**src/rtl/regfile_pkg.sv**
```systemverilog
// regfile_pkg: shared definitions for the register-file writeback slice.
//   DEF_DATA_WIDTH / DEF_ADDR_WIDTH : default parameter values for the slice.
//   req_e                           : writeback requester index (REQ_ALU=0, REQ_MEM=1).
package regfile_pkg;

    localparam int unsigned DEF_DATA_WIDTH = 32;
    localparam int unsigned DEF_ADDR_WIDTH = 5;

    typedef enum logic {
        REQ_ALU = 1'b0,
        REQ_MEM = 1'b1
    } req_e;

endpackage

```
**src/rtl/regfile_scoreboard.sv**
```systemverilog
// regfile_scoreboard: per-register pending (busy) tracker with decode stall lookup.
// Ports:
//   clock, reset        : single clock, synchronous active-high reset
//   set_valid/address   : mark a destination register pending (address 0 ignored)
//   clear_valid/address : writeback accepted for a register, clears its pending bit
//   read_address_1/2    : decode source operands
//   busy                : registered pending vector, one bit per register
//   stall               : a decode source is pending
module regfile_scoreboard
    import regfile_pkg::*;
#(
    parameter int unsigned ADDR_WIDTH = DEF_ADDR_WIDTH
) (
    input  logic                         clock,
    input  logic                         reset,
    input  logic                         set_valid,
    input  logic [ADDR_WIDTH-1:0]        set_address,
    input  logic                         clear_valid,
    input  logic [ADDR_WIDTH-1:0]        clear_address,
    input  logic [ADDR_WIDTH-1:0]        read_address_1,
    input  logic [ADDR_WIDTH-1:0]        read_address_2,
    output logic [(2**ADDR_WIDTH)-1:0]   busy,
    output logic                         stall
);

    logic [(2**ADDR_WIDTH)-1:0] busy_q;
    logic [(2**ADDR_WIDTH)-1:0] busy_d;

    // Clear is applied before set so a same-edge issue to the written
    // register leaves it pending.
    always_comb begin
        busy_d = busy_q;
        if (clear_valid) begin
            busy_d[clear_address] = 1'b0;
        end
        if (set_valid && (set_address != '0)) begin
            busy_d[set_address] = 1'b1;
        end
    end

    always_ff @(posedge clock) begin
        if (reset) begin
            busy_q <= '0;
        end else begin
            busy_q <= busy_d;
        end
    end

    assign busy  = busy_q;
    assign stall = busy_q[read_address_1] | busy_q[read_address_2];

endmodule

```
**src/rtl/regfile_wb_arbiter.sv**
```systemverilog
// regfile_wb_arbiter: arbitrates ALU and load-unit writebacks onto a single
// registered register-file write port and tracks pending destinations.
// Ports:
//   clock, reset                        : single clock, synchronous active-high reset
//   alu_valid/ready, alu_address/data   : requester 0 writeback handshake
//   mem_valid/ready, mem_address/data   : requester 1 writeback handshake
//   issue_valid, issue_address          : destination register becomes pending
//   read_address_1/2, stall             : decode operand lookup, stall if pending
//   write_enable/address/data_in        : registered register-file write port
//   busy                                : registered pending vector
// Configuration:
//   REGFILE_WB_ROUND_ROBIN_EN defined   : alternate grants when both requesters are valid
//   undefined (default)                 : fixed priority, ALU always wins
module regfile_wb_arbiter
    import regfile_pkg::*;
#(
    parameter int unsigned DATA_WIDTH = DEF_DATA_WIDTH,
    parameter int unsigned ADDR_WIDTH = DEF_ADDR_WIDTH
) (
    input  logic                         clock,
    input  logic                         reset,
    input  logic                         alu_valid,
    output logic                         alu_ready,
    input  logic [ADDR_WIDTH-1:0]        alu_address,
    input  logic [DATA_WIDTH-1:0]        alu_data,
    input  logic                         mem_valid,
    output logic                         mem_ready,
    input  logic [ADDR_WIDTH-1:0]        mem_address,
    input  logic [DATA_WIDTH-1:0]        mem_data,
    input  logic                         issue_valid,
    input  logic [ADDR_WIDTH-1:0]        issue_address,
    input  logic [ADDR_WIDTH-1:0]        read_address_1,
    input  logic [ADDR_WIDTH-1:0]        read_address_2,
    output logic                         stall,
    output logic                         write_enable,
    output logic [ADDR_WIDTH-1:0]        write_address,
    output logic [DATA_WIDTH-1:0]        write_data_in,
    output logic [(2**ADDR_WIDTH)-1:0]   busy
);

    req_e                  grant;
    logic                  accept;
    logic [ADDR_WIDTH-1:0] acc_address;
    logic [DATA_WIDTH-1:0] acc_data;

    logic                  we_q, we_d;
    logic [ADDR_WIDTH-1:0] wa_q, wa_d;
    logic [DATA_WIDTH-1:0] wd_q, wd_d;

`ifdef REGFILE_WB_ROUND_ROBIN_EN
    req_e last_grant_q, last_grant_d;
`endif

    always_comb begin
        grant = REQ_ALU;
        if (alu_valid && mem_valid) begin
`ifdef REGFILE_WB_ROUND_ROBIN_EN
            grant = (last_grant_q == REQ_ALU) ? REQ_MEM : REQ_ALU;
`else
            grant = REQ_ALU;
`endif
        end else if (mem_valid) begin
            grant = REQ_MEM;
        end
    end

    // Ready is suppressed during reset so nothing is accepted (and so
    // nothing is replayed) across the reset edge.
    always_comb begin
        alu_ready   = !reset && alu_valid && (grant == REQ_ALU);
        mem_ready   = !reset && mem_valid && (grant == REQ_MEM);
        accept      = alu_ready || mem_ready;
        acc_address = mem_ready ? mem_address : alu_address;
        acc_data    = mem_ready ? mem_data    : alu_data;
    end

    always_comb begin
        we_d = 1'b0;
        wa_d = wa_q;
        wd_d = wd_q;
        if (accept) begin
            we_d = (acc_address != '0);
            wa_d = acc_address;
            wd_d = acc_data;
        end
    end

    always_ff @(posedge clock) begin
        if (reset) begin
            we_q <= 1'b0;
            wa_q <= '0;
            wd_q <= '0;
        end else begin
            we_q <= we_d;
            wa_q <= wa_d;
            wd_q <= wd_d;
        end
    end

`ifdef REGFILE_WB_ROUND_ROBIN_EN
    always_comb begin
        last_grant_d = last_grant_q;
        if (accept) begin
            last_grant_d = grant;
        end
    end

    always_ff @(posedge clock) begin
        if (reset) begin
            last_grant_q <= REQ_MEM;
        end else begin
            last_grant_q <= last_grant_d;
        end
    end
`endif

    assign write_enable  = we_q;
    assign write_address = wa_q;
    assign write_data_in = wd_q;

    regfile_scoreboard #(
        .ADDR_WIDTH (ADDR_WIDTH)
    ) u_scoreboard (
        .clock          (clock),
        .reset          (reset),
        .set_valid      (issue_valid),
        .set_address    (issue_address),
        .clear_valid    (accept),
        .clear_address  (acc_address),
        .read_address_1 (read_address_1),
        .read_address_2 (read_address_2),
        .busy           (busy),
        .stall          (stall)
    );

endmodule
```
**config.mk**
```make
export PLATFORM = ihp-sg13g2
export DESIGN_NAME = regfile_wb_arbiter
export DESIGN_NICKNAME = d
export VERILOG_FILES = /design/src/rtl/regfile_pkg.sv /design/src/rtl/regfile_scoreboard.sv /design/src/rtl/regfile_wb_arbiter.sv
export SDC_FILE = /design/constraint.sdc
export NUM_CORES = 1
export LEC_CHECK = 0
export BUFFER_PORTS_ARGS = -buffer_cell sg13g2_buf_2
export CORE_UTILIZATION = 40
export CTS_CLUSTER_DIAMETER = 200
export DETAILED_ROUTE_END_ITERATION = 12
export GPL_TIMING_DRIVEN = 0
export PLACE_DENSITY = 0.72
export SLEW_MARGIN = 20
export SYNTH_ARGS = -nofsm -noshare
export SYNTH_HDL_FRONTEND = slang
export SYNTH_SLANG_ARGS = --single-unit
export TNS_END_PERCENT = 10
```
**constraint.sdc**
```tcl
create_clock -name clock -period 1.2 [get_ports clock]
set_input_delay 0.06 -clock clock [delete_from_list [all_inputs] [get_ports clock]]
set_output_delay 0.06 -clock clock [all_outputs]
set_load 0.05 [all_outputs]
```
# Word level (Yosys, flattened, before mapping)
# Index checks and enable logic that the tools add are counted.
[op_classes]
n_bitwise = 6
n_lt_le_gt_ge = 6
n_reduce_logical = 13
n_mux = 14
[op_table]
columns = ["cell", "n"]
rows = [
  ["two-way mux 32 bit", 3],
  ["bitwise AND 32 bit", 1],
  ["inverter 32 bit", 1],
  ["bitwise OR 32 bit", 1],
  ["< comparator 5 x 6 -> 1 bit (second input constant)", 4],
  ["binary-select mux 1 bit (select 5 bit)", 2],
  ["demux 1 bit (select 5 bit)", 2],
  [">= comparator 5 x 1 -> 1 bit (second input constant)", 2],
  ["nonzero test 5 bit", 2],
  ["logical AND 1 bit", 8],
  ["two-way mux 1 bit", 6],
  ["two-way mux 5 bit", 1],
  ["inverter 1 bit", 2],
  ["OR reduction 2 bit", 1],
  ["logical NOT 1 bit", 1],
  ["logical OR 1 bit", 1],
  ["bitwise OR 1 bit", 1],
]
[word_totals]
output_inout_bits = 73
elab_cells = 43
regBits = 70

# Longest topological paths before layout
# Gate-level depths: netlist (run 1).
[logic_depth]
depth_word = 13
ltp_mapped = 9

# Modules after synthesis
# From an unflattened synthesis (run 1), not the netlist that was laid out.
[unflattened]
hier_cells = 438
area_unflattened_um2 = 7526.1
[by_module_without_submodules]
columns = ["mod", "cells_each", "seq_area_each_um2", "area_per_inst_um2", "instances"]
rows = [
  ["regfile_wb_arbiter", 220, 1861.6, 3804.8, 1],
  ["regfile_scoreboard", 218, 1567.6, 3721.3, 1],
]

# Least setup slack after synthesis (run 1)
# OpenSTA, ideal clock, no wires.
[synth_timing]
path_kind = "register to output"
start = "register u_scoreboard.busy_q[10], in the netlist u_scoreboard.busy[10]"
end = "output port stall"
arrival_ns = 1.068
path_stages_with_launch = 6
required_ns = 1.140
slack_ns = 0.072
path_cell_list = "dfrbpq_1 > mux4_1 > mux2_1 > nor2_1 > a221oi_1 > a21o_1"
[synth_between]
elab_chain_len = 3
elab_cells_between_ends = 5
cone_classes = "mux (4); bitwise (1)"
[synth_rtl]
columns = ["element", "line_no", "text"]
rows = [
  ["from (decl)", "regfile_scoreboard.sv:26", "logic [(2**ADDR_WIDTH)-1:0] busy_q;"],
  ["from (signal assigned)", "regfile_scoreboard.sv:45", "busy_q <= busy_d;"],
  ["binary-select mux 1 bit (select 5 bit)", "regfile_scoreboard.sv:50", "assign stall = busy_q[read_address_1] | busy_q[read_address_2];"],
  ["two-way mux 1 bit (not written as such)", "regfile_scoreboard.sv:50", ""],
  ["bitwise OR 1 bit (*)", "regfile_scoreboard.sv:50", ""],
  ["to (decl)", "regfile_wb_arbiter.sv:34", "output logic stall,"],
]
# Mark *: on every way between the ends. The rest lies on a longest branch, timed or not. The select of a mux whose other input is x is not followed.

# Worst setup path in the final report (run 1)
[layout_timing]
start = "register u_scoreboard.busy_q[3], in the netlist u_scoreboard.busy[3]"
end = "output port stall"
# Same word-level chain as after synthesis.

==> results_dict.tcl, run 1 <==
set metrics [dict create \
    die_x_um 177.3 \
    finClkSkew_ns 0 \
    power_density_nw_per_um2 604.4 \
    muxShareOfSynthArea_pct 8.877 \
    peakVddDrop_mv 27.04 \
    clockPowerShare_pct 40.0 \
    yosys.area.top_type "dfrbpq_1" \
    clock-sinks 70 \
    path_max_fanout 4 \
    antenna_found_initial 0 \
    p_seq_share_pct 46.5 \
    synthCells 521 \
    netlist_area_um2 8094 \
    drv_fanout 1 \
    h-tree-depth 4 \
    post_drt_wl_per_cell_um 27.27 \
    reg2reg_to "write_data_in[30]$_SDFFE_PP0P_" \
    fp.coreArea_um2 19800 \
    cts_tree "built" \
    io_pins 167 \
    crit_required_ns 1.14 \
    via_per_inst 5.685 \
    die_height_um 177.3 \
    finalSetupTns_ns -0.07124 \
    setup_ws_ns -0.07124 \
    p_leak_uw 0.5864 \
    die-area_um2 31420 \
    antenna_cells 0 \
    finalCritPeriodShare_pct 105.9 \
    synth_seq_cells 70 \
    cts-root-buf "buf_8" \
    fin_util_pct 59.37 \
    synth_seq_area_share_pct 42.37 \
    grt_usage_pct 9.808 \
    startpoint_type "flip-flop" \
    max-slew-margin-rel_pct 74.80 \
    ant_nets 0 \
    drive_above_1_share_pct 29.35 \
    reg2reg_from "write_data_in[30]$_SDFFE_PP0P_" \
    grt_pass1_wl_um 34110 \
    timing.hold.ws_ns 0.02118 \
    status "complete, but fails checks" \
    power_frac_comb_pct 13.5 \
    rrSetupSlack_ns 0.25 \
    clk_latency_ns 0.29 \
    hold_depth 5 \
    final_cells 845 \
    cts_buffers 17 \
    min_from "mem_data[13]" \
    synth_comb_area_leader "simple AND/OR/NAND/NOR gates" \
    vias 4804 \
    rsz0062_at_grt "true" \
    drc_errors 0 \
    gp_congestion 0.5953 \
    fin_crit_ns 1.271 \
    initial_core_util_pct 40.87 \
    hold_violations 0 \
    globalRouteOverflowTotal 0 \
    drt_pass1_iterations 4 \
    drt_iter0_drc 308 \
    final_max_slew_viol_count 0 \
    grt_max_degree 17 \
    synth_area_per_cell_um2 15.54 \
    p_switching_uw 1396 \
    wl_um 23050 \
    synth_top_area_share_pct 42.37 \
    synth-xor-area-share_pct 0 \
    nNetsFinal 931 \
    setup_viol 1 \
    violations "fanout limit, setup timing" \
    ys_warn_count 1 \
    worst-setup-path-type "flip-flop to primary output" \
    path_clk_slew_ns 0.03 \
    synth_compound_area_share_pct 13.65 \
    dp_hpwl_um 17990 \
    crit_path_end_kind "primary output" \
    tap_cells 0 \
    p_int_uw 5709 \
    power_uw 7106 \
    max_freq_mhz 786.6 \
    reg2regPathDepth 5 \
    hold_class "input port to flip-flop" \
    worstHoldEndpoint "write_data_in[13]$_SDFFE_PP0P_" \
    area_growth_pct 45.26 \
    synth_area_leaders "dfrbpq_1 (42%), nand2_1 (9.1%), a21oi_1 (7.8%)" \
    rows 37 \
    maxCapViolations 0 \
    synth_simple_gate_area_share_pct 28.90 \
    tightest_slew_ns 0.6319 \
    p_sw_share_pct 19.64 \
    portBuffers 158 \
    clockBufferDepth 2 \
    grt_pass1_vias 4788 \
    arrival_ns 1.21 \
    synthDistinctLibCells 32 \
    place_inst 779 \
]
## layout by cell type, fill, tap and decap left out, types with 4 or more instances in the layout
cell type,instances
mux4_1,16
nand2b_1,42
tiehi,70
buf_2,174
buf_1,49
nor4_2,13
a221oi_1,4
nand3_1,6
a21oi_1,70
inv_1,18
buf_8,6
nor4_1,4
nand2_1,102
buf_4,11
and3_1,14
buf_16,16
and4_1,4
dfrbpq_2,24
nor2_1,47
mux2_1,6
dfrbpq_1,46
dlygate4sd3_1,34
o21ai_1,40
nor3_1,7
## cell type report
type	instances	area (µm²)
fill	1045	8047
inverter	8	43.55
timing repair buffer	228	2313
tie	70	508.0
multi-input combinational	397	4162
buffer	45	453.6
clock inverter	10	54.43
sequential	70	3473
clock buffer	17	749.3
## how the worst max path moves through the flow
| stage | start | depth (start not counted) | slack, ns | to |
|---|---|---|---|---|
| 2_1_floorplan | u_scoreboard.busy[10]$_SDFF_PP0_ | 5 | 0.07 | stall |
| 3_3_place_gp | mem_valid | 7 | 0.02 | u_scoreboard.busy[10]$_SDFF_PP0_ |
| 3_5_place_dp | alu_valid | 10 | -0.30 | u_scoreboard.busy[16]$_SDFF_PP0_ |
| 4_1_cts | u_scoreboard.busy[3]$_SDFF_PP0_ | 6 | -0.09 | stall |
| 5_1_grt | u_scoreboard.busy[5]$_SDFF_PP0_ | 6 | -0.17 | stall |
| 6_report | u_scoreboard.busy[3]$_SDFF_PP0_ | 6 | -0.07 | stall |
## power by group through the flow
stage / Clock [µW] / Sequential (µW) / Combinational (µW)
6_report: 2840 / 3310 / 960
5_1_grt: 2970 / 3310 / 1030
3_3_place_gp: 0 / 3320 / 811
2_1_floorplan: 0 / 3470 / 409
4_1_cts: 2880 / 3310 / 937
3_5_place_dp: 0 / 3330 / 855
## critical path, cell delays in order (launching register included)
cell,delay [ns]
dfrbpq_2,0.22
mux4_1,0.17
mux2_1,0.10
nor2_1,0.03
a221oi_1,0.14
a21o_1,0.16
buf_8,0.09
## cells in the mapped netlist
cell type / instances
and4_1: 4
a22oi_1: 1
buf_4: 6
nand3_1: 6
tiehi: 1
mux2_1: 6
nor2b_2: 1
nand2b_2: 1
nor4_2: 13
nor3_1: 7
a221oi_1: 4
nand2b_1: 42
nand4_1: 2
or4_1: 1
nand2_2: 2
and2_1: 3
mux4_1: 16
buf_8: 4
a21oi_1: 70
buf_1: 26
o21ai_1: 40
nand3b_1: 3
buf_2: 9
nand2_1: 102
nor2b_1: 3
dfrbpq_1: 70
nor2_1: 47
or2_1: 2
and3_1: 14
inv_1: 8
nor4_1: 4
a21o_1: 3
## flip-flops by register name (all words and copies together) (netlist names)
signal and cells:
write_address 5, write_data_in 32, u_scoreboard.busy 32, write_enable 1
## metrics by stage
step | area [µm²] | setup WS [ns]
floorplan | 8595 | 0.07226
global placement | 10030 | 0.01933
detailed placement | 10250 | -0.3016
CTS | 11710 | -0.08927
global route | 11760 | -0.1692
finish | 11760 | -0.07124
## per-layer routing
metal   routed length (µm)  vias to the layer above  track usage [%]
Metal1                   -                     2439                -
Metal2               12330                     2183            26.13
Metal3                9300                      178            13.98
Metal4                1381                        4           0.5329
Metal5                  40                        -                0
## kinds of logic (layout without fill, tap and decap cells)
| logic type | after synthesis | in the layout |
|---|---|---|
| and+or+nand+nor | 257 | 257 |
| other | 1 | 70 |
| DFF | 70 | 70 |
| buffers and inverters | 53 | 308 |
| muxes | 22 | 22 |
| AOI/OAI and AO/OA | 118 | 118 |
## repair_timing
action	4_1_cts	5_1_grt
endpoints found under the setup margin	2	24
setup buffers	5	0
gates resized for setup	29	15
pin swaps	3	4
hold buffers	34	0
hold endpoints to repair	32	0
Power figures use the tool's default switching activity.
==> run 2, diff against run 1 <==
--- a/config.mk
+++ b/config.mk
@@ -5,13 +5,15 @@
 export SDC_FILE = /design/constraint.sdc
 export NUM_CORES = 1
 export LEC_CHECK = 0
+export ABC_AREA = 0
 export BUFFER_PORTS_ARGS = -buffer_cell sg13g2_buf_2
+export CELL_PAD_IN_SITES_DETAIL_PLACEMENT = 1
+export CELL_PAD_IN_SITES_GLOBAL_PLACEMENT = 1
 export CORE_UTILIZATION = 40
 export CTS_CLUSTER_DIAMETER = 200
 export DETAILED_ROUTE_END_ITERATION = 12
 export GPL_TIMING_DRIVEN = 0
-export PLACE_DENSITY = 0.72
-export SLEW_MARGIN = 20
+export PLACE_DENSITY = 0.89
 export SYNTH_ARGS = -nofsm -noshare
 export SYNTH_HDL_FRONTEND = slang
 export SYNTH_SLANG_ARGS = --single-unit
==> run 2 against run 1 <==
The run still ends with fanout limit, setup timing unresolved. Wire length grew 31%. Clock skew is the same. Global-route usage grew 2.6 points. Cell count grew 0.47%. Power grew 2.4%. Maximum frequency shrank 4.1%. Sequential power is essentially flat. Non-clock buffer count grew 4. Via count grew 11%. First-iteration DRC count grew 51%. Utilization grew 0.19 points. Largest cell class unchanged.
==> results_dict.tcl, run 2 (synthesis results as in run 1) <==
set metrics [dict create \
    min_from "mem_data[31]" \
    max-slew-margin-rel_pct 72.15 \
    path_clk_slew_ns 0.03 \
    nNetsFinal 935 \
    cts_tree "built" \
    drive_above_1_share_pct 29.80 \
    violations "fanout limit, setup timing" \
    portBuffers 158 \
    worst-setup-path-type "flip-flop to primary output" \
    place_ws_ns -0.3148 \
    post_drt_wl_per_cell_um 35.69 \
    crit_required_ns 1.14 \
    max_freq_mhz 754.0 \
    rsz0062_at_grt "true" \
    hold_class "input port to flip-flop" \
    initial_core_util_pct 40.87 \
    tap_cells 0 \
    gp_congestion 0.5942 \
    grt_pass1_wl_um 42600 \
    drc_errors 0 \
    finClkSkew_ns 0 \
    die_x_um 177.3 \
    power_density_nw_per_um2 616.7 \
    rows 37 \
    setup_viol 2 \
    cts-root-buf "buf_8" \
    dp_hpwl_um 20120 \
    fp.coreArea_um2 19800 \
    final_max_slew_viol_count 0 \
    status "complete, but fails checks" \
    antenna_cells 0 \
    grt_usage_pct 12.45 \
    ant_nets 0 \
    peakVddDrop_mv 20.01 \
    setup_ws_ns -0.1262 \
    grt_max_degree 17 \
    drt_iter0_drc 465 \
    die-area_um2 31420 \
    grt_pass1_vias 5222 \
    fin_crit_ns 1.326 \
    clock-sinks 70 \
    reg2reg_from "write_data_in[26]$_SDFFE_PP0P_" \
    antenna_found_initial 0 \
    startpoint_type "flip-flop" \
    die_height_um 177.3 \
    cts_buffers 17 \
    via_per_inst 6.286 \
    vias 5337 \
    crit_path_end_kind "primary output" \
    mostFrequentLayoutCell "buf_2" \
    maxCapViolations 0 \
    power_uw 7274 \
    drt_pass1_iterations 4 \
    layout_common_cells "buf_2 (177), nand2_1 (102), a21oi_1 (70), tiehi (70), buf_1 (53)" \
    globalRouteOverflowTotal 0 \
    tightest_slew_ns 0.6983 \
    drv_fanout 1 \
    hold_violations 0 \
    wl_um 30300 \
    clk_latency_ns 0.30 \
    io_pins 167 \
    finalCritPeriodShare_pct 110.5 \
    arrival_ns 1.27 \
    clockBufferDepth 2 \
    h-tree-depth 4 \
    cp-startpoint "u_scoreboard.busy[1]$_SDFF_PP0_" \
    path_max_fanout 4 \
    area_growth_pct 45.73 \
    p_leak_uw 0.4866 \
]
run 2: cell type report:
class	instances	area, µm²
tie cells	70	508.0
clock inverters	10	54.43
repair buffers	232	2321
flip-flops and latches	70	3471
plain buffers	45	457.2
multi-input cells	397	4191
clock buffers	17	749.3
fillers	1350	8009
inverters	8	43.55
run 2: critical path, stage by stage, from the launching register on:
cell,delay [ns]
dfrbpq_2,0.22
mux4_1,0.21
mux2_1,0.13
nand3_1,0.05
nand4_1,0.12
a21o_1,0.15
buf_8,0.10
run 2: final timing paths:
path                                                         to  slack [ns]  depth (start not counted)
worst max-delay path                                      stall       -0.13                          6
worst min-delay path             write_data_in[31]$_SDFFE_PP0P_        0.02                          5
worst max register to register   write_data_in[26]$_SDFFE_PP0P_        0.25                          5
worst min register to register  u_scoreboard.busy[0]$_SDFF_PP0_        0.34                          2
run 2: power breakdown:
part           total (µW)  internal, µW  switching [µW]
logic                1020           423             601
clock network        2940          2020             919
registers            3310          3270            42.5
run 2: per-stage QoR:
step	std cells	cell area (µm²)	TNS, ns	utilization [%]	hold WS (ns)
after floorplan	590	8595	0	-	0.1849
after global placement	748	10030	0	50.64	0.2512
after detailed placement	779	10250	-12.31	51.77	0.2561
after CTS	840	11680	-0.1458	58.96	0.006799
after global routing	849	11800	-0.4493	59.56	0.01930
final	849	11800	-0.1277	59.56	0.02376
run 2: metal layers:
metal / wire length (µm) / vias up / global-route usage [%]
Metal2: 16800 / 2602 / 34.80
Metal3: 11090 / 284 / 16.12
Metal4: 2368 / 6 / 1.123
Metal5: 44 / - / 0
Metal1: - / 2445 / -
run 2: repair_timing:
action	CTS	global route
resized for setup	30	17
endpoints found under the setup margin	6	30
hold endpoints to repair	32	0
pin swaps	3	7
setup buffers	1	9
hold buffers	33	0
